### config.mk
export PLATFORM = ihp-sg13g2
export DESIGN_NAME = if_prefetch_stage
export DESIGN_NICKNAME = d
export VERILOG_FILES = /design/src/rtl/if_prefetch_stage.sv
export SDC_FILE = /design/constraint.sdc
export NUM_CORES = 1
export LEC_CHECK = 0
export BUFFER_PORTS_ARGS = -buffer_cell sg13g2_buf_2
export CORE_MARGIN = 20
export CORE_UTILIZATION = 30
export DETAILED_ROUTE_END_ITERATION = 12
export PLACE_DENSITY = 0.5
export REMOVE_ABC_BUFFERS = 1
export SKIP_LAST_GASP = 1
export SLEW_MARGIN = 20
export SYNTH_ARGS = -nofsm -noshare
export SYNTH_HDL_FRONTEND = slang
export SYNTH_SLANG_ARGS = --single-unit
### constraint.sdc
create_clock -name clk -period 4 [get_ports clk]
set_input_delay 1.2 -clock clk [delete_from_list [all_inputs] [get_ports clk]]
set_output_delay 1.2 -clock clk [all_outputs]
set_load 0.005 [all_outputs]
### src/rtl/if_prefetch_stage.sv
// Instruction-fetch stage with a decoupling prefetch FIFO.
// Sequential fetch addresses go out on a split request/response memory
// port, with up to MAX_OUT requests in flight. Returned instructions are
// queued in a DEPTH-entry FIFO that the ID stage drains under freeze.
// A taken branch flushes the FIFO, redirects fetch, and marks every
// still-pending request so that its response is discarded on return.
//
// Handshakes:
//   imem: a request is accepted in a cycle where imem_req & imem_gnt;
//         imem_addr is only meaningful in that cycle. Responses return
//         in request order, one per imem_rvalid pulse. An rvalid while
//         nothing is outstanding is ignored.
//   ID:   the head entry is consumed in a cycle where Ins_valid & ~freeze.
module if_prefetch_stage #(
    parameter int                ADDR_W   = 32,
    parameter int                INS_W    = 32,
    parameter int                PC_STEP  = 4,
    parameter logic [ADDR_W-1:0] RESET_PC = '0,
    parameter int                DEPTH    = 4,
    parameter int                MAX_OUT  = 2
) (
    input  logic              clk,
    input  logic              rst_n,
    input  logic              freeze,
    input  logic              Branch_taken,
    input  logic [ADDR_W-1:0] Branch_Address,
    output logic              imem_req,
    output logic [ADDR_W-1:0] imem_addr,
    input  logic              imem_gnt,
    input  logic              imem_rvalid,
    input  logic [INS_W-1:0]  imem_rdata,
    output logic              Ins_valid,
    output logic [ADDR_W-1:0] PC_ID_Stage_Reg,
    output logic [INS_W-1:0]  Ins
);

    // Pointer width and a counter width wide enough to hold
    // count + live outstanding (at most DEPTH + MAX_OUT <= 2*DEPTH).
    localparam int PW = $clog2(DEPTH);
    localparam int CW = $clog2(DEPTH + 1) + 1;

    localparam logic [CW-1:0]     DEPTH_C = CW'(DEPTH);
    localparam logic [CW-1:0]     MAXO_C  = CW'(MAX_OUT);
    localparam logic [ADDR_W-1:0] STEP_C  = ADDR_W'(PC_STEP);

    // Architectural state
    logic [ADDR_W-1:0] r_fpc;        // next address to request
    logic [ADDR_W-1:0] r_epc;        // address of the next accepted response
    logic [CW-1:0]     r_count;      // FIFO occupancy
    logic [CW-1:0]     r_out_cnt;    // requests accepted, response not yet seen
    logic [CW-1:0]     r_drop_cnt;   // outstanding responses to discard
    logic [PW-1:0]     r_wr_ptr;
    logic [PW-1:0]     r_rd_ptr;

    // FIFO storage; each entry holds the PC of the following instruction
    // alongside the instruction word.
    logic [ADDR_W-1:0] r_pc_mem  [DEPTH];
    logic [INS_W-1:0]  r_ins_mem [DEPTH];

    logic [CW-1:0] w_live;
    logic          w_credit_ok;
    logic          w_req;
    logic          w_accept;
    logic          w_resp;
    logic          w_push;
    logic          w_pop;

    // Requests still owed to the FIFO (stale ones are excluded); a new
    // request is only issued if its response is guaranteed a FIFO slot.
    assign w_live      = r_out_cnt - r_drop_cnt;
    assign w_credit_ok = (r_count + w_live) < DEPTH_C;
    assign w_req       = rst_n & ~Branch_taken & (r_out_cnt < MAXO_C) & w_credit_ok;
    assign w_accept    = w_req & imem_gnt;

    // A response only counts when something is outstanding; it is kept
    // unless it belongs to a pre-branch request or a branch is happening now.
    assign w_resp = imem_rvalid & (r_out_cnt != '0);
    assign w_push = w_resp & (r_drop_cnt == '0) & ~Branch_taken;
    assign w_pop  = (r_count != '0) & ~freeze & ~Branch_taken;

    assign imem_req  = w_req;
    assign imem_addr = r_fpc;

    // Head of the FIFO, forced to zero when empty
    assign Ins_valid       = (r_count != '0);
    assign PC_ID_Stage_Reg = Ins_valid ? r_pc_mem[r_rd_ptr]  : '0;
    assign Ins             = Ins_valid ? r_ins_mem[r_rd_ptr] : '0;

    // Control state: branch redirect has priority over all other updates
    always_ff @(posedge clk or negedge rst_n) begin
        if (!rst_n) begin
            r_fpc      <= RESET_PC;
            r_epc      <= RESET_PC;
            r_count    <= '0;
            r_out_cnt  <= '0;
            r_drop_cnt <= '0;
            r_wr_ptr   <= '0;
            r_rd_ptr   <= '0;
        end else if (Branch_taken) begin
            // No request can be accepted this cycle, so everything still
            // outstanding after this cycle's response is stale.
            r_fpc      <= Branch_Address;
            r_epc      <= Branch_Address;
            r_count    <= '0;
            r_wr_ptr   <= '0;
            r_rd_ptr   <= '0;
            r_out_cnt  <= r_out_cnt - CW'(w_resp);
            r_drop_cnt <= r_out_cnt - CW'(w_resp);
        end else begin
            if (w_accept) begin
                r_fpc <= r_fpc + STEP_C;
            end
            if (w_push) begin
                r_epc    <= r_epc + STEP_C;
                r_wr_ptr <= r_wr_ptr + PW'(1);
            end
            if (w_pop) begin
                r_rd_ptr <= r_rd_ptr + PW'(1);
            end
            if (w_resp && (r_drop_cnt != '0)) begin
                r_drop_cnt <= r_drop_cnt - CW'(1);
            end
            r_count   <= r_count + CW'(w_push) - CW'(w_pop);
            r_out_cnt <= r_out_cnt + CW'(w_accept) - CW'(w_resp);
        end
    end

    // FIFO write port; contents need no reset because occupancy gates reads
    always_ff @(posedge clk) begin
        if (w_push) begin
            r_pc_mem[r_wr_ptr]  <= r_epc + STEP_C;
            r_ins_mem[r_wr_ptr] <= imem_rdata;
        end
    end

endmodule

### ihp-sg13g2_excerpts/config.mk
# Some lines of ihp-sg13g2/config.mk
# The design's config.mk overrides what is set with ?=.
export DONT_USE_CELLS += \
sg13g2_lgcp_1 \
sg13g2_sighold \
sg13g2_slgcp_1 \
sg13g2_dfrbp_2
export MIN_ROUTING_LAYER    ?= Metal2
export MAX_ROUTING_LAYER    ?= Metal5
### ihp-sg13g2_excerpts/tech.lef
# Some lines of ihp-sg13g2/lef/sg13g2_tech.lef
LAYER Metal1
  TYPE ROUTING ;
  DIRECTION HORIZONTAL ;
  PITCH 0.42 ;
  WIDTH 0.16 ;
END Metal1
LAYER Metal2
  TYPE ROUTING ;
  DIRECTION VERTICAL ;
  PITCH 0.48 ;
  WIDTH 0.20 ;
END Metal2
LAYER Metal3
  TYPE ROUTING ;
  DIRECTION HORIZONTAL ;
  PITCH 0.42 ;
  WIDTH 0.20 ;
END Metal3
LAYER Metal4
  TYPE ROUTING ;
  DIRECTION VERTICAL ;
  PITCH 0.48 ;
  WIDTH 0.20 ;
END Metal4
LAYER Metal5
  TYPE ROUTING ;
  DIRECTION HORIZONTAL ;
  PITCH 0.42 ;
  WIDTH 0.20 ;
END Metal5
# Some lines of ihp-sg13g2/lef/sg13g2_stdcell.lef
SITE CoreSite
  CLASS CORE ;
  SIZE 0.48 BY 3.78 ;
END CoreSite
### ihp-sg13g2_excerpts/setRC.tcl
# Some lines of ihp-sg13g2/setRC.tcl
# Resistance in kohm and capacitance in pF, per um of wire. Final timing uses extracted values instead.
set_layer_rc -layer Metal2 -resistance 2.53519E-03 -capacitance 1.69121E-04
set_layer_rc -layer Metal3 -resistance 1.54329E-03 -capacitance 1.82832E-04
set_layer_rc -layer Metal4 -resistance 6.31424E-04 -capacitance 1.66454E-04
set_layer_rc -layer Metal5 -resistance 6.84051E-04 -capacitance 8.57431E-05
set_wire_rc -signal -resistance 2.07259E-03 -capacitance 1.73072E-04
set_wire_rc -clock -resistance 2.48603E-03 -capacitance 1.44812E-04
### ihp-sg13g2_excerpts/cells.lib
/* Parts of the Liberty data used for synthesis and timing (excerpt, values as in the source). It
   holds, for a selection of cell families, the type with the most total area after synthesis of run
   1. Some cells of the worst setup path after layout of run 1 are included. Delay tables are given
   for some arcs of that path, cut to the rows and columns near its slews and loads. The other
   tables are samples, cut to their first index points. Other cells, attributes and tables are
   omitted. */
/* ihp-sg13g2/lib/sg13g2_stdcell_typ_1p20V_25C.lib */
library (sg13g2_stdcell_typ_1p20V_25C) {
  delay_model : table_lookup;
  capacitive_load_unit (1,pf);
  leakage_power_unit : "1pW";
  time_unit : "1ns";
  voltage_unit : "1V";
  nom_temperature : 25;
  nom_voltage : 1.2;
  operating_conditions (sg13g2_stdcell_typ_1p20V_25C) {
    process : 1;
    temperature : 25;
    voltage : 1.2;
  }
  power_lut_template (POWER_7x7ds1) {
    variable_1 : input_transition_time;
    variable_2 : total_output_net_capacitance;
  }
  lu_table_template (TIMING_DELAY_7x7ds1) {
    variable_1 : input_net_transition;
    variable_2 : total_output_net_capacitance;
  }
  power_lut_template (passive_POWER_7x1ds1) {
    variable_1 : input_transition_time;
  }
  cell (sg13g2_and2_1) {
    area : 9.072;
    pin (X) {
      direction : "output";
      function : "(A*B)";
      timing () {
        related_pin : "B";
        timing_sense : positive_unate;
        timing_type : combinational;
        cell_rise (TIMING_DELAY_7x7ds1) {
          index_1 ("0.174, 0.3294");
          index_2 ("0.001, 0.0234, 0.039");
          values ( \
            "0.12286, 0.19369, 0.237393", \
            "0.153264, 0.226618, 0.270243" \
          );
        }
      }
    }
    pin (A) {
      direction : "input";
      capacitance : 0.00254256;
    }
    pin (B) {
      direction : "input";
      capacitance : 0.00253612;
    }
  }
  cell (sg13g2_buf_2) {
    area : 9.072;
    pin (X) {
      direction : "output";
      function : "A";
      timing () {
        related_pin : "A";
        timing_sense : positive_unate;
        timing_type : combinational;
        cell_rise (TIMING_DELAY_7x7ds1) {
          index_1 ("0.0186, 0.0966");
          index_2 ("0.001, 0.0468");
          values ( \
            "0.0560683, 0.126202", \
            "0.0935084, 0.164723" \
          );
        }
      }
    }
    pin (A) {
      direction : "input";
      capacitance : 0.00261926;
    }
  }
  cell (sg13g2_dfrbpq_1) {
    area : 48.9888;
    cell_leakage_power : 510.516;
    pin (Q) {
      direction : "output";
      function : "IQ";
    }
    pin (CLK) {
      direction : "input";
      capacitance : 0.00276968;
      internal_power () {
        rise_power (passive_POWER_7x1ds1) {
          index_1 ("0.0186, 0.0966");
          values ( \
            "0.0110468, 0.0106605" \
          );
        }
      }
    }
    pin (D) {
      direction : "input";
      capacitance : 0.00141962;
    }
    pin (RESET_B) {
      direction : "input";
      capacitance : 0.00508666;
    }
    ff (IQ,IQN) {
      clear : "RESET_B'";
      clocked_on : "CLK";
      next_state : "D";
    }
  }
  cell (sg13g2_inv_1) {
    area : 5.4432;
    pin (Y) {
      direction : "output";
      function : "!(A)";
      timing () {
        related_pin : "A";
        timing_sense : negative_unate;
        timing_type : combinational;
        cell_fall (TIMING_DELAY_7x7ds1) {
          index_1 ("0.0186, 0.0966, 0.174");
          index_2 ("0.001, 0.0234, 0.039");
          values ( \
            "0.0198838, 0.0721482, 0.106608", \
            "0.0396842, 0.11785, 0.155482", \
            "0.0504068, 0.151895, 0.196172" \
          );
        }
      }
    }
    pin (A) {
      direction : "input";
      capacitance : 0.00286745;
    }
  }
  cell (sg13g2_mux2_1) {
    area : 18.144;
    cell_leakage_power : 246.339;
    pin (X) {
      direction : "output";
      function : "(!S*A0)+(S*A1)";
      internal_power () {
        related_pin : "S";
        rise_power (POWER_7x7ds1) {
          index_1 ("0.0186, 0.0966");
          index_2 ("0.001, 0.0234");
          values ( \
            "0.00907677, 0.00945737", \
            "0.00898543, 0.00934673" \
          );
        }
      }
    }
    pin (A0) {
      direction : "input";
      capacitance : 0.00278055;
    }
    pin (A1) {
      direction : "input";
      capacitance : 0.00288461;
    }
    pin (S) {
      direction : "input";
      capacitance : 0.00505031;
    }
  }
  cell (sg13g2_nand2_1) {
    area : 7.2576;
    cell_leakage_power : 81.2456;
    pin (Y) {
      direction : "output";
      function : "!(A*B)";
    }
    pin (A) {
      direction : "input";
      capacitance : 0.00288593;
    }
    pin (B) {
      direction : "input";
      capacitance : 0.00297812;
    }
  }
  cell (sg13g2_nor2b_1) {
    area : 9.072;
    pin (Y) {
      direction : "output";
      function : "!(A+!B_N)";
      timing () {
        related_pin : "B_N";
        timing_sense : positive_unate;
        timing_type : combinational;
        cell_rise (TIMING_DELAY_7x7ds1) {
          index_1 ("0.0186, 0.0966, 0.174");
          index_2 ("0.001, 0.0234");
          values ( \
            "0.0718906, 0.203199", \
            "0.105429, 0.236985", \
            "0.126989, 0.258726" \
          );
        }
      }
    }
    pin (A) {
      direction : "input";
      capacitance : 0.00292348;
    }
    pin (B_N) {
      direction : "input";
      capacitance : 0.00226593;
    }
  }
  cell (sg13g2_nor4_1) {
    area : 10.8864;
    pin (Y) {
      direction : "output";
      function : "!(A+B+C+D)";
      timing () {
        related_pin : "D";
        timing_sense : negative_unate;
        timing_type : combinational;
        cell_rise (TIMING_DELAY_7x7ds1) {
          index_1 ("0.0186, 0.0966, 0.174");
          index_2 ("0.001, 0.0234, 0.039");
          values ( \
            "0.0712824, 0.340684, 0.524092", \
            "0.0957404, 0.36616, 0.550425", \
            "0.114737, 0.393262, 0.577371" \
          );
        }
      }
    }
    pin (A) {
      direction : "input";
      capacitance : 0.00298675;
    }
    pin (B) {
      direction : "input";
      capacitance : 0.003003;
    }
    pin (C) {
      direction : "input";
      capacitance : 0.00297233;
    }
    pin (D) {
      direction : "input";
      capacitance : 0.00283259;
    }
  }
  cell (sg13g2_o21ai_1) {
    area : 9.072;
    cell_leakage_power : 126.64;
    pin (Y) {
      direction : "output";
      function : "!((A1+A2)*B1)";
    }
    pin (A1) {
      direction : "input";
      capacitance : 0.00337155;
    }
    pin (A2) {
      direction : "input";
      capacitance : 0.0033406;
    }
    pin (B1) {
      direction : "input";
      capacitance : 0.00320963;
    }
  }
}
# ---- Word level (Yosys, flattened, before mapping)
# Memories as Yosys holds them, arrays and structs flattened.
# Cells that the tools add are included.
dict set report op_classes {
  add_sub_neg 12
  order_cmp 2
  mux 16
  bitwise 11
  n_reduce_logical 9
}
# op count
set op_table {}
lappend op_table {{32-bit 2-to-1 mux} 6}
lappend op_table {{32-bit by 3-bit adder with 32-bit output, second input constant} 2}
lappend op_table {{4-bit 2-to-1 mux} 4}
lappend op_table {{4-bit nonzero test} 3}
lappend op_table {{4-bit by 1-bit subtractor with 4-bit output} 3}
lappend op_table {{1-bit bitwise AND} 9}
lappend op_table {{4-bit by 1-bit adder with 4-bit output} 2}
lappend op_table {{2-bit 2-to-1 mux} 4}
lappend op_table {{2-bit nonzero test} 4}
lappend op_table {{2-bit by 1-bit adder with 2-bit output, second input constant} 2}
lappend op_table {{4-bit adder} 1}
lappend op_table {{4-bit zero test} 1}
lappend op_table {{4-bit by 2-bit less-than comparator with 1-bit output, second input constant} 1}
lappend op_table {{4-bit by 3-bit less-than comparator with 1-bit output, second input constant} 1}
lappend op_table {{4-bit by 1-bit subtractor with 4-bit output, second input constant} 1}
lappend op_table {{4-bit subtractor} 1}
lappend op_table {{1-bit 2-to-1 mux} 2}
lappend op_table {{1-bit NOT} 2}
lappend op_table {{1-bit logical AND} 1}
dict set report word_totals {
  ff_bits 80
  ramBits 256
  inputBits 70
  out_inout_bits 98
  elab_cells 59
  mem_count 2
}
# name words width read_ports rd_clocked_by_memory_dff write_ports line
set memory_table {}
lappend memory_table {r_ins_mem 4 32 1 0 1 58} ;# logic [INS_W-1:0] r_ins_mem [DEPTH];
lappend memory_table {r_pc_mem 4 32 1 0 1 57} ;# logic [ADDR_W-1:0] r_pc_mem [DEPTH];

# ---- Depth between registers and ports, before layout
# Gate-level depths: netlist of run 1.
dict set report depth {
  depth_word 8
  depth_mapped 12
  mapped_depth_nobuf 7
}

# ---- Worst setup path before layout of run 1
# No wires, ideal clock.
dict set report synth_timing {
  path_type {input port to output port}
  from {in Branch_taken}
  to {out imem_req}
  arrival_time_ns 1.654
  required_time_ns 2.800
  path_slack_ns 1.146
  cell_stages 4
  path_buffers 1
  path_cell_list {buf_1 -> inv_1 -> and2_1 -> nor2b_1}
}
dict set report synth_via {
  elab_chain_len 4
}
# element line
set synth_lines {}
lappend synth_lines {{start: declaration} 25} ;# input logic Branch_taken,
lappend synth_lines {{1-bit NOT} 72} ;# assign w_req = rst_n & ~Branch_taken & (r_out_cnt < MAXO_C) & w_credit_ok;
lappend synth_lines {{1-bit bitwise AND (3 in a row)} 72}
lappend synth_lines {{end: declaration} 27} ;# output logic imem_req,
# No other way between the ends.

# ---- Worst setup path in the final report of run 1
dict set report layout_timing {
  from {in rst_n}
  to {out imem_req}
}
dict set report layout_via {
  elab_chain_len 3
}
# element line
set layout_lines {}
lappend layout_lines {{start: declaration} 23} ;# input logic rst_n,
lappend layout_lines {{1-bit bitwise AND (3 in a row)} 72}
# No other way between the ends.

# ---- Use of the excerpt's cells after synthesis of run 1
# cell count total_area_um2
set synth_cells_by_type {}
lappend synth_cells_by_type {dfrbpq_1 334 16362.3}
lappend synth_cells_by_type {mux2_1 142 2576.4}
lappend synth_cells_by_type {o21ai_1 150 1360.8}
lappend synth_cells_by_type {nand2_1 166 1204.8}
lappend synth_cells_by_type {nor2b_1 84 762.0}
lappend synth_cells_by_type {buf_2 35 317.5}
lappend synth_cells_by_type {inv_1 30 163.3}
lappend synth_cells_by_type {and2_1 17 154.2}
lappend synth_cells_by_type {nor4_1 10 108.9}
lappend synth_cells_by_type {{types not in the excerpt (29)} 588 8462.2}
lappend synth_cells_by_type {{all cells} 1556 31472.4}

# ---- Worst setup path after layout of run 1, arc by arc
# With extracted wires. A load is pins plus wire; the timer also models wire resistance, so a delay can differ from the table's value at that load.
dict set report layout_launch {
  path_type {input port to output port}
  port_arrival_ns 1.2000
}
# cell pins edge_in_out input_wire_delay_ns input_transition_ns load_pF arc_delay_ns out_arrival_ns
set layout_arcs {}
lappend layout_arcs {buf_2 {A -> X} {rise -> rise} 0.0000 0.0001 0.0291 0.0897 1.2897}
lappend layout_arcs {inv_1 {A -> Y} {rise -> fall} 0.0005 0.0680 0.0053 0.0455 1.3357}
lappend layout_arcs {nor4_1 {D -> Y} {fall -> rise} 0.0001 0.0308 0.0074 0.1527 1.4885}
lappend layout_arcs {and2_1 {B -> X} {rise -> rise} 0.0001 0.1891 0.0107 0.1565 1.6451}
lappend layout_arcs {nor2b_1 {B_N -> Y} {rise -> rise} 0.0001 0.0575 0.0046 0.1099 1.7551}
lappend layout_arcs {buf_2 {A -> X} {rise -> rise} 0.0000 0.0859 0.0094 0.1014 1.8565}
dict set report layout_path_end {
  arrival_time_ns 1.8567
  required_time_ns 2.8000
  path_slack_ns 0.9433
}

==> results of run 1 <==
[flip-flops by register name (all words and copies together), names as in the netlist]
| signal | count |
|---|---|
| r_wr_ptr | 2 |
| r_drop_cnt | 4 |
| r_epc | 31 |
| imem_addr | 31 |
| r_rd_ptr | 2 |
| r_out_cnt | 4 |
| r_count | 4 |
| r_pc_mem | 128 |
| r_ins_mem | 128 |
[placed cells by master (no fill, tap or decap), types with 2 or more instances in the layout]
| cell | count |
|---|---|
| sg13g2_tiehi | 256 |
| sg13g2_a21oi_1 | 48 |
| sg13g2_nand2b_1 | 11 |
| sg13g2_xor2_1 | 35 |
| sg13g2_a22oi_1 | 4 |
| sg13g2_buf_16 | 57 |
| sg13g2_nor4_2 | 4 |
| sg13g2_nor3_1 | 12 |
| sg13g2_xnor2_1 | 39 |
| sg13g2_nand3b_1 | 10 |
| sg13g2_nor4_1 | 10 |
| sg13g2_nor2b_1 | 84 |
| sg13g2_nand2_1 | 166 |
| sg13g2_mux2_1 | 142 |
| sg13g2_o21ai_1 | 150 |
| sg13g2_a221oi_1 | 4 |
| sg13g2_nor2_2 | 2 |
| sg13g2_nand4_1 | 34 |
| sg13g2_nor3_2 | 3 |
| sg13g2_buf_2 | 173 |
| sg13g2_nand3_1 | 28 |
| sg13g2_buf_1 | 156 |
| sg13g2_mux4_1 | 64 |
| sg13g2_a21o_1 | 3 |
| sg13g2_dfrbpq_1 | 334 |
| sg13g2_and3_1 | 8 |
| sg13g2_and2_1 | 17 |
| sg13g2_and3_2 | 2 |
| sg13g2_or2_1 | 8 |
| sg13g2_inv_1 | 30 |
| sg13g2_and4_1 | 3 |
| sg13g2_nor2_1 | 85 |
| sg13g2_or4_1 | 26 |
| sg13g2_or3_1 | 19 |
[synth_stat cells (26+ instances only)]
library cell / n / share of area
sg13g2_dfrbpq_1: 334 / 0.52
sg13g2_nand2_1: 166 / 0.038
sg13g2_o21ai_1: 150 / 0.043
sg13g2_mux2_1: 142 / 0.082
sg13g2_nor2_1: 85 / 0.020
sg13g2_nor2b_1: 84 / 0.024
sg13g2_buf_1: 72 / 0.017
sg13g2_mux4_1: 64 / 0.077
sg13g2_a21oi_1: 48 / 0.014
sg13g2_xnor2_1: 39 / 0.018
sg13g2_buf_2: 35 / 0.010
sg13g2_xor2_1: 35 / 0.016
sg13g2_nand4_1: 34 / 0.012
sg13g2_buf_4: 31 / 0.014
sg13g2_inv_1: 30 / 0.0052
sg13g2_nand3_1: 28 / 0.0081
sg13g2_buf_8: 27 / 0.020
sg13g2_or4_1: 26 / 0.012
[area by class of cell]
class / instances / area [um2] / share of cell area
Clock inverter: 1 / 7.26 / 0.000198
Timing Repair Buffer: 330 / 2720 / 0.0743
Tie cell: 256 / 1860 / 0.0508
Clock buffer: 57 / 2590 / 0.0707
Inverter: 30 / 163 / 0.00447
Sequential cell: 334 / 16400 / 0.447
Multi-Input combinational cell: 1023 / 12900 / 0.352
[logic make-up (layout without fill, tap and decap cells)]
kind of cell / Yosys count / in the layout / synth area share
simple gates: 533 / 533 / 0.154
compound gates: 210 / 210 / 0.0620
buf+inv: 198 / 418 / 0.0707
xor+xnor: 74 / 74 / 0.0341
other cells: 1 / 256 / 0.000231
flops: 334 / 334 / 0.520
mux: 206 / 206 / 0.159
[final timing paths]
path | depth (start not counted) | end | start | slack (ns)
worst max-delay path | 6 | imem_req | rst_n | 0.94
worst min-delay path | 2 | r_pc_mem[1][11]$_DFFE_PP_ | r_pc_mem[1][11]$_DFFE_PP_ | 0.28
worst max register to register | 11 | imem_addr[7]$_DFFE_PN0P_ | r_out_cnt[2]$_DFF_PN0_ | 1.59
worst min register to register | 2 | r_pc_mem[1][11]$_DFFE_PP_ | r_pc_mem[1][11]$_DFFE_PP_ | 0.28
max in group asynchronous | 4 | r_rd_ptr[0]$_DFFE_PN0P_ | rst_n | 2.05
min in group asynchronous | 1 | imem_addr[19]$_DFFE_PN0P_ | rst_n | 1.12
[through the flow]
| stage | hold WS, ns | instances | util |
|---|---|---|---|
| final | 0.279 | 2031 | 0.356 |
| after global routing | 0.296 | 2031 | 0.356 |
| after CTS | 0.284 | 2031 | 0.356 |
| after detailed placement | 0.276 | 1973 | 0.331 |
| after global placement | 0.270 | 1973 | 0.331 |
| after floorplan | 0.262 | 1643 | - |
[power by group]
part / internal [mW] / switching [mW]
Combinational: 1.40 / 1.28
Clock: 2.07 / 1.06
Sequential: 5.26 / 0.252
Total: 8.74 / 2.59
[worst max-delay path, delay by kind of cell]
kind / cells / cell delay (ns)
buffers and inverters: 3 / 0.24
and+or+nand+nor: 3 / 0.42
[metal layers]
layer	track usage	routed length, um	vias up
Metal1	-	-	6415
Metal2	0.139	31500	5450
Metal3	0.112	31300	103
Metal4	0.000384	513	0
Metal5	0	0	-
==> qor.csv, run 1 <==
stage,metric,value,unit
timing,unrepaired setup endpoints after global routing,no,
run_status,status,completed,
setup_path,delay of the slowest critical-path stage,0.16,ns
logic_synthesis,Netlist cell types,38,
layout,diode insertion count for antenna repair,0,
setup_path,endpoint kind of the worst setup timing path,output port,
clock_network,Clock Pin Slew Worst Setup and Hold Paths,0.03,ns
clock_network,clock sink count,334,
timing,final hold violation count,0,
timing,final cycle utilization of the critical path,0.764,
timing,clk_skew,0.00918,ns
timing,worst-case headroom to the max-slew limit,0.803,
flow_run,MaxCap Viol Count,0,
routing,total via count in the routed design,12000,
clock_network,number of H-tree levels,3,
floorplanning,tap cell count,0,
global_route,wire length of the first global-routing pass,95500,um
global_route,combined global-route utilization of all metal layers,0.0622,
routing,routed wire length per instance,31.2,um
setup_path,CP Cell Sequence,buf_2 -> inv_1 -> nor4_1 -> and2_1 -> nor2b_1 -> buf_2,
floorplanning,Core Footprint,0.103,mm2
routing,detailed-route vias per instance,5.89,
layout,fraction of final layout cells with drive strength greater than 1,0.121,
setup_path,worst-path fanout max,6,
timing,minimum clock period,3.06,ns
layout,final instance area,0.0366,mm2
global_route,number of global-route vias before repair,13000,
timing,setup tns final,0,ns
clock_network,total of cells resized after clock tree synthesis,0,
clock_network,number of clock buffers inserted by TritonCTS,51,
setup_path,CP max-delay cell,sg13g2_and2_1,
layout,post-layout net count,2096,
placement,Detailed Place HPWL,49300,um
power,largest voltage drop on the vdd net,5.95,mV
power,Power Density,310,mW/mm2
logic_synthesis,Synth warnings,1,
placement,last weighted congestion value of the routability-driven placer,0.516,
clock_network,clock insertion delay at the later pin of the skew report,0.28,ns
timing,total of endpoints with negative setup slack in the final report,0,
floorplanning,die boundary height,364,um
timing,slew at the pin with the worst max-slew slack,0.494,ns
logic_synthesis,flip-flop cell with the highest count after synthesis,sg13g2_dfrbpq_1,
layout,layout overhead on the synthesized area,16.2,%
timing,final setup margin,0.943,ns
setup_path,type of origin of the critical path,input port,
timing,final max-slew violation count,0,
floorplanning,number of core rows,84,
logic_synthesis,share of the yosys chip area belonging to registers,0.520,
setup_path,WS Path Type,input port to output port,
routing,iteration-0 DRC count of the detailed router,415,
routing,antenna-violating nets left,0,
routing,count of TritonRoute iterations in the first routing pass,5,
placement,placement-stage cell area,0.0340,mm2
setup_path,CP required,2.80,ns
layout,number of fill cells,6482,
floorplanning,Die Width,364,um
global_route,total grt overflow,0,
min_path,type of the tightest min-delay check,register to register,
logic_synthesis,Post-Synthesis Cell Area,0.0315,mm2
global_route,antenna violations before repair,0,
timing,number of max-fanout violations in the final report,0,
global_route,pin count of the biggest net entering global routing,9,
clock_network,clock tree from TritonCTS,built,
power,leakage power,4330,nW
clock_network,Hold Buf Count CTS,0,
routing,DRC,0,
clock_network,root buffer cell,sg13g2_buf_16,
floorplanning,Starting Density,0.306,
clock_network,buffers inserted during post-CTS setup optimization,0,
placement,Placement Setup Slack,0.938,ns
power,post-layout power,11.3,mW
timing,FMAX,327,MHz
setup_path,Crit path arrival time,1.86,ns
setup_path,cell occurring most often along the worst timing path,sg13g2_buf_2,
floorplanning,I/O pins,168,
routing,final wirelength,63300,um
placement,number of port buffers,167,
logic_synthesis,cell count after synthesis,1556,
logic_synthesis,number of register bits inferred by synthesis,334,
clock_network,Max clock buf depth,3,
logic_synthesis,mean instance size in the synthesized netlist,20.2,um2
floorplanning,Die Outline Area,0.132,mm2
Note: power is estimated with default switching activity, not from simulation.
==> run 2: changes to the inputs <==
--- a/config.mk
+++ b/config.mk
@@ -5,11 +5,12 @@
 export SDC_FILE = /design/constraint.sdc
 export NUM_CORES = 1
 export LEC_CHECK = 0
+export ABC_AREA = 1
 export BUFFER_PORTS_ARGS = -buffer_cell sg13g2_buf_2
 export CORE_MARGIN = 20
 export CORE_UTILIZATION = 30
 export DETAILED_ROUTE_END_ITERATION = 12
-export PLACE_DENSITY = 0.5
+export PLACE_DENSITY = 0.52
 export REMOVE_ABC_BUFFERS = 1
 export SKIP_LAST_GASP = 1
 export SLEW_MARGIN = 20
==> constraint.sdc (replaced) <==
create_clock -name clk -period 2.55 [get_ports clk]
set_input_delay 0.765 -clock clk [delete_from_list [all_inputs] [get_ports clk]]
set_output_delay 0.765 -clock clk [all_outputs]
set_load 0.005 [all_outputs]
==> run 2 against run 1 <==
Compared with the run above:
- non-clock buffer count grew 101
- cell count grew 25%
- highest routed layer unchanged
- via count grew 16%
- critical endpoint is now r_pc_mem[2][29]$_DFFE_PP_
- sequential power grew 70%
==> qor.csv, run 2 <==
stage,metric,value,unit
run_status,status,completed,
clock_network,number of H-tree levels,3,
floorplanning,Starting Density,0.306,
routing,detailed-route vias per instance,5.48,
layout,"most common cell after layout, fill and taps aside",sg13g2_dfrbpq_1,
timing,final hold violation count,0,
timing,slew at the pin with the worst max-slew slack,0.391,ns
timing,worst-case headroom to the max-slew limit,0.844,
floorplanning,Die Width,355,um
floorplanning,I/O pins,168,
logic_synthesis,cell count after synthesis,1932,
logic_synthesis,flip-flop cell with the highest count after synthesis,sg13g2_dfrbpq_1,
timing,minimum clock period,2.44,ns
layout,diode insertion count for antenna repair,0,
logic_synthesis,fraction of post-synthesis cell area in the top cell type by area,0.548,
clock_network,clock sink count,334,
clock_network,root buffer cell,sg13g2_buf_16,
placement,Detailed Place HPWL,52100,um
timing,number of max-fanout violations in the final report,0,
routing,final wirelength,66600,um
setup_path,Crit path arrival time,2.59,ns
flow_run,MaxCap Viol Count,0,
timing,clk_skew,0.00576,ns
setup_path,worst reg2reg path endpoint,r_pc_mem[2][29]$_DFFE_PP_,
placement,Placement Setup Slack,0.0198,ns
setup_path,R2R cell count,16,
setup_path,start of the worst register-to-register path,r_epc[3]$_DFFE_PN0P_,
timing,final setup margin,0.109,ns
floorplanning,tap cell count,0,
global_route,antenna violations before repair,0,
layout,fraction of final layout cells with drive strength greater than 1,0.114,
setup_path,CP required,2.70,ns
global_route,pin count of the biggest net entering global routing,9,
global_route,combined global-route utilization of all metal layers,0.0678,
setup_path,worst-path fanout max,6,
power,largest voltage drop on the vdd net,12.7,mV
min_path,capture endpoint of the worst hold path,r_pc_mem[1][10]$_DFFE_PP_,
placement,number of port buffers,167,
logic_synthesis,Synth warnings,1,
routing,iteration-0 DRC count of the detailed router,440,
min_path,type of the tightest min-delay check,register to register,
timing,unrepaired setup endpoints after global routing,yes,
routing,routed wire length per instance,26.2,um
logic_synthesis,share of the yosys chip area belonging to registers,0.548,
logic_synthesis,Netlist cell types,28,
global_route,number of global-route vias before repair,14700,
setup_path,type of origin of the critical path,register,
logic_synthesis,dominant cells by area after synthesis,"sg13g2_dfrbpq_1 (55%), sg13g2_a21oi_1 (8.6%), sg13g2_o21ai_1 (8.1%), sg13g2_nand2_1 (6.0%), sg13g2_nand2b_1 (3.8%)",
logic_synthesis,mean instance size in the synthesized netlist,15.4,um2
floorplanning,Core Footprint,0.0976,mm2
placement,placement-stage cell area,0.0342,mm2
routing,total via count in the routed design,13900,
floorplanning,die boundary height,355,um
layout,registers with the most flip-flops,"r_ins_mem (128), r_pc_mem (128)",
logic_synthesis,most frequently used cell type in the post-synthesis netlist,sg13g2_dfrbpq_1,
logic_synthesis,Post-Synthesis Cell Area,0.0298,mm2
min_path,hold depth,2,
setup_path,WS Path Type,register to register,
timing,final max-slew violation count,0,
routing,antenna-violating nets left,0,
timing,FMAX,410,MHz
logic_synthesis,commonest cells in the netlist,"sg13g2_dfrbpq_1 (334), sg13g2_a21oi_1 (284), sg13g2_o21ai_1 (266)",
power,Power Density,512,mW/mm2
clock_network,Hold Buf Count CTS,0,
routing,DRC,0,
layout,final instance area,0.0371,mm2
timing,final cycle utilization of the critical path,0.957,
clock_network,clock insertion delay at the later pin of the skew report,0.28,ns
setup_path,endpoint kind of the worst setup timing path,register,
clock_network,number of clock buffers inserted by TritonCTS,51,
timing,total of endpoints with negative setup slack in the final report,0,
placement,last weighted congestion value of the routability-driven placer,0.545,
floorplanning,Die Outline Area,0.126,mm2
layout,number of fill cells,6288,
clock_network,Clock Pin Slew Worst Setup and Hold Paths,0.02,ns
floorplanning,number of core rows,82,
layout,"commonest cells after routing, fill and taps aside","sg13g2_dfrbpq_1 (332), sg13g2_a21oi_1 (284), sg13g2_o21ai_1 (266)",
logic_synthesis,number of register bits inferred by synthesis,334,
min_path,Min-Delay Startpoint,r_pc_mem[1][10]$_DFFE_PP_,
layout,layout overhead on the synthesized area,24.3,%
clock_network,clock tree from TritonCTS,built,
clock_network,Max clock buf depth,3,
routing,count of TritonRoute iterations in the first routing pass,4,
global_route,total grt overflow,0,
power,leakage power,3960,nW
logic_synthesis,most area-hungry cell type in the Yosys netlist,sg13g2_dfrbpq_1,
global_route,wire length of the first global-routing pass,101000,um
setup_path,worst reg2reg setup slack,0.11,ns
layout,post-layout net count,2607,
## run 2: cell types whose count changed in the layout (fill, tap and decap cells not counted), moves of 22 or more
cell	previous run	this run
sg13g2_mux4_1	64	0
sg13g2_a21oi_1	48	284
sg13g2_nand4_1	34	12
sg13g2_or4_1	26	0
sg13g2_mux2_1	142	12
sg13g2_inv_1	30	186
sg13g2_nor2_1	85	129
sg13g2_nand3_1	28	93
sg13g2_nand2_1	166	243
sg13g2_nand2b_1	11	125
sg13g2_buf_1	156	217
sg13g2_o21ai_1	150	266
sg13g2_nor2b_1	84	8
## run 2: power breakdown
group	internal [mW]	switching, mW
clock	3.25	1.64
sequential	8.92	0.488
combinational	2.04	2.64
total	14.2	4.77
## run 2: what timing repair did
action / 4_1_cts / 5_1_grt
resized for setup: 0 / 8
setup endpoints to repair: 0 / 47
setup buffers: 0 / 23
## run 2: cell type report
class | count | area (um2) | share of cell area
timing repair buffer | 431 | 3780 | 0.102
clock buffer | 57 | 2590 | 0.0697
inverter | 186 | 1010 | 0.0273
multi-input combinational | 1277 | 11500 | 0.309
sequential | 334 | 16400 | 0.441
tie | 256 | 1860 | 0.0501
clock inverter | 1 | 7.26 | 0.000196
## run 2: critical path, cell delays in order, from the launching register on
cell             delay (ns)
sg13g2_dfrbpq_2        0.20
sg13g2_nand3_1         0.11
sg13g2_nor3_2          0.13
sg13g2_nand4_1         0.13
sg13g2_buf_2           0.12
sg13g2_nor3_2          0.11
sg13g2_nand4_1         0.18
sg13g2_nor3_2          0.17
sg13g2_nand4_1         0.21
sg13g2_nor3_2          0.17
sg13g2_nand4_1         0.20
sg13g2_nor3_2          0.14
sg13g2_buf_8           0.11
sg13g2_nand2_2         0.04
sg13g2_xor2_1          0.10
sg13g2_buf_2           0.11
sg13g2_o21ai_1         0.09
## run 2: cell families after synthesis
group / after synthesis / synth area share
mux: 12 / 0.00730
buf+inv: 320 / 0.0675
compound gates: 568 / 0.174
flops: 334 / 0.548
other cells: 1 / 0.000243
simple gates: 645 / 0.177
xor+xnor: 52 / 0.0253
## run 2: worst max path at each step
stage	startpoint	end	slack, ns	cells after the start
final	r_epc[3]$_DFFE_PN0P_	r_pc_mem[2][29]$_DFFE_PP_	0.11	16
after CTS	imem_addr[2]$_DFFE_PN0P_	imem_addr[30]$_DFFE_PN0P_	0.03	13
after global placement	r_epc[3]$_DFFE_PN0P_	r_pc_mem[1][30]$_DFFE_PP_	0.12	13
after floorplan	imem_rvalid	r_pc_mem[1][10]$_DFFE_PP_	-3.37	8
after detailed placement	imem_addr[2]$_DFFE_PN0P_	imem_addr[30]$_DFFE_PN0P_	0.02	13
after global routing	r_epc[3]$_DFFE_PN0P_	r_epc[29]$_DFFE_PN0P_	-0.06	16
## run 2: metal layers
layer,share of wire,GRT usage,wire length (um),up-vias
Metal1,-,-,-,7576
Metal5,0,0,0,-
Metal3,0.54,0.136,36100,103
Metal2,0.45,0.134,30000,6261
Metal4,0.0064,0,426,0
## run 2: through the flow
| stage | hold slack (ns) | util | setup TNS [ns] | power (mW) | std cells |
|---|---|---|---|---|---|
| 3_5_place_dp | 0.280 | 0.351 | 0 | 14.2 | 2461 |
| 5_1_grt | 0.298 | 0.380 | -0.750 | 20.1 | 2542 |
| 3_3_place_gp | 0.277 | 0.351 | 0 | 14.2 | 2460 |
| 6_report | 0.285 | 0.380 | 0 | 19.0 | 2542 |
| 4_1_cts | 0.288 | 0.377 | 0 | 19.2 | 2519 |
| 2_1_floorplan | 0.266 | - | -462.64 | 12.0 | 2053 |
==> run 3: changes to the inputs <==
--- a/config.mk
+++ b/config.mk
@@ -8,9 +8,9 @@
 export ABC_AREA = 1
 export BUFFER_PORTS_ARGS = -buffer_cell sg13g2_buf_2
 export CORE_MARGIN = 20
-export CORE_UTILIZATION = 30
+export CORE_UTILIZATION = 53
 export DETAILED_ROUTE_END_ITERATION = 12
-export PLACE_DENSITY = 0.52
+export PLACE_DENSITY = 0.82
 export REMOVE_ABC_BUFFERS = 1
 export SKIP_LAST_GASP = 1
 export SLEW_MARGIN = 20
==> run 3 against run 2 <==
Compared with the run above:
- register-to-register slack worse by 0.08 ns
- worst setup slack worse by 0.079 ns
- maximum frequency decreased by 3.1%
- global-route usage up 3.6 points
- first-iteration DRC count grew 100%
- die area shrank 39%
- sequential power about the same
- core utilization grew 28 points
- non-clock buffer count rose by 1
- critical path type unchanged
==> qor.csv, run 3 (synthesized netlist as in run 2, its figures left out) <==
stage,metric,value,unit
setup_path,crit path from,r_epc[4]$_DFFE_PN0P_,
floorplanning,die boundary height,277,um
power,Switch Pwr,4.64,mW
global_route,wire length of the first global-routing pass,96800,um
global_route,pin count of the biggest net entering global routing,9,
min_path,type of the tightest min-delay check,register to register,
power,Comb pwr share,0.247,
layout,"commonest cells after routing, fill and taps aside","sg13g2_dfrbpq_1 (330), sg13g2_a21oi_1 (284), sg13g2_o21ai_1 (266)",
routing,iteration-0 DRC count of the detailed router,885,
timing,unrepaired setup endpoints after global routing,yes,
placement,placement-stage cell area,0.0340,mm2
layout,number of fill cells,2699,
setup_path,type of origin of the critical path,register,
timing,clk_skew,0.00816,ns
layout,"most common cell after layout, fill and taps aside",sg13g2_dfrbpq_1,
clock_network,root buffer cell,sg13g2_buf_8,
setup_path,endpoint kind of the worst setup timing path,register,
timing,final hold violation count,0,
power,largest voltage drop on the vdd net,9.69,mV
clock_network,clock sink count,334,
timing,FMAX,397,MHz
layout,area taken by flip-flops and latches,0.0164,mm2
power,net switching share of the total power,0.251,
clock_network,Max clock buf depth,3,
timing,final max-slew violation count,0,
setup_path,worst reg2reg path endpoint,r_epc[30]$_DFFE_PN0P_,
routing,detailed-route vias per instance,5.78,
placement,placed cell count,2452,
timing,number of max-fanout violations in the final report,0,
floorplanning,I/O pins,168,
layout,registers with the most flip-flops,"r_ins_mem (128), r_pc_mem (128)",
global_route,combined global-route utilization of all metal layers,0.104,
setup_path,CP required,2.75,ns
floorplanning,Die Outline Area,0.0769,mm2
setup_path,worst reg2reg setup slack,0.03,ns
clock_network,number of clock buffers inserted by TritonCTS,51,
timing,worst hold margin,0.289,ns
power,leakage power,1400,nW
layout,layout overhead on the synthesized area,23.0,%
timing,slew at the pin with the worst max-slew slack,0.406,ns
floorplanning,number of core rows,62,
setup_path,R2R cell count,17,
setup_path,destination of the critical timing path,r_epc[30]$_DFFE_PN0P_,
global_route,number of global-route vias before repair,14700,
power,Sequential Power Share,0.509,
setup_path,Crit path arrival time,2.72,ns
routing,wire length on Metal4,2290,um
floorplanning,Die Width,277,um
setup_path,start of the worst register-to-register path,r_epc[4]$_DFFE_PN0P_,
layout,area of the multi-input gates,0.0115,mm2
floorplanning,Starting Density,0.538,
flow_run,MaxCap Viol Count,0,
placement,Detailed Place HPWL,47700,um
routing,antenna-violating nets left,0,
power,Power Internal,13.9,mW
layout,final instance area,0.0367,mm2
clock_network,Hold Buf Count CTS,0,
placement,number of port buffers,167,
layout,post-layout net count,2608,
run_status,status,completed,
clock_network,number of H-tree levels,3,
routing,count of TritonRoute iterations in the first routing pass,5,
routing,Metal3 wirelength from detailed routing,27000,um
global_route,antenna violations before repair,0,
clock_network,clock insertion delay at the later pin of the skew report,0.32,ns
power,proportion of power drawn by the clock network,0.244,
layout,diode insertion count for antenna repair,0,
setup_path,worst-path fanout max,6,
timing,worst-case headroom to the max-slew limit,0.838,
timing,final cycle utilization of the critical path,0.988,
floorplanning,Core Footprint,0.0555,mm2
placement,last weighted congestion value of the routability-driven placer,0.544,
routing,routed wire length per instance,24.4,um
global_route,total grt overflow,0,
routing,final wirelength,62100,um
clock_network,clock tree from TritonCTS,built,
clock_network,Clock Pin Slew Worst Setup and Hold Paths,0.03,ns
layout,fraction of final layout cells with drive strength greater than 1,0.111,
routing,DRC,0,
routing,wl on Metal2,32700,um
timing,minimum clock period,2.52,ns
routing,total via count in the routed design,14700,
timing,total of endpoints with negative setup slack in the final report,0,
layout,final cell count without fillers,2543,
floorplanning,tap cell count,0,
power,post-layout power,18.5,mW
setup_path,WS Path Type,register to register,
power,Power Density,505,mW/mm2
## run 3: cell count changes in the layout (fill, tap and decap cells not counted), sizes merged
cell | before | now
buf | 488 | 489
## run 3: layout make-up
cell class	count	area share
inverters	186	0.0278
clock inverters	1	0.000198
clock buffers	57	0.0651
tie cells	256	0.0506
repair buffers	432	0.0980
multi-input cells	1277	0.312
flip-flops and latches	334	0.446
## run 3: how the worst min path moves through the flow
stage	endpoint	slack (ns)	cells past startpoint	start
after floorplan	r_pc_mem[1][10]$_DFFE_PP_	0.27	2	r_pc_mem[1][10]$_DFFE_PP_
after global placement	r_pc_mem[1][11]$_DFFE_PP_	0.28	2	r_pc_mem[1][11]$_DFFE_PP_
after detailed placement	r_pc_mem[1][29]$_DFFE_PP_	0.28	2	r_pc_mem[1][29]$_DFFE_PP_
after CTS	r_pc_mem[1][29]$_DFFE_PP_	0.29	2	r_pc_mem[1][29]$_DFFE_PP_
after global routing	r_pc_mem[1][27]$_DFFE_PP_	0.31	2	r_pc_mem[1][27]$_DFFE_PP_
final	r_pc_mem[1][22]$_DFFE_PP_	0.29	2	r_pc_mem[1][22]$_DFFE_PP_
## run 3: power groups by stage
stage	Combinational [mW]	Clock, mW	Sequential [mW]
CTS	4.61	4.55	9.42
finish	4.58	4.52	9.43
detailed placement	4.56	0	9.47
global placement	4.41	0	9.41
floorplan	2.72	0	9.33
global route	5.16	4.73	9.52
## run 3: what timing repair did
| item | 4_1_cts | 5_1_grt |
|---|---|---|
| resized for setup | 1 | 11 |
| setup buffers | 7 | 26 |
| pin swaps | 9 | 22 |
| setup endpoints to repair | 34 | 43 |
## run 3: layer usage
layer   global-route usage  vias to the layer above  part of all wire
Metal3               0.163                      413              0.43
Metal1                   -                     7574                 -
Metal5                   0                        -           0.00095
Metal4             0.00207                        5             0.037
Metal2               0.260                     6695              0.53
## run 3: metrics by stage
step / worst slack (ns) / util / setup TNS, ns
after global placement: 0.0501 / 0.613 / 0
final: 0.0296 / 0.662 / 0
after detailed placement: -0.132 / 0.613 / -2.28
after CTS: 0.00751 / 0.658 / 0
after global routing: -0.151 / 0.662 / -2.90
after floorplan: -3.37 / - / -462.64
## run 3: worst max-delay path: stages (launching register included)
cell and delay (ns):
sg13g2_dfrbpq_1 0.19, sg13g2_nand3_1 0.13, sg13g2_nor3_2 0.14, sg13g2_nand4_1 0.12
sg13g2_buf_2 0.12, sg13g2_nor3_2 0.13, sg13g2_nand4_1 0.18, sg13g2_nor3_2 0.18
sg13g2_nand4_1 0.15, sg13g2_buf_2 0.13, sg13g2_nor3_2 0.10, sg13g2_nand4_1 0.18
sg13g2_nor3_2 0.13, sg13g2_buf_8 0.11, sg13g2_nand4_1 0.16, sg13g2_buf_2 0.14
sg13g2_nand3_1 0.05, sg13g2_nand2_1 0.04
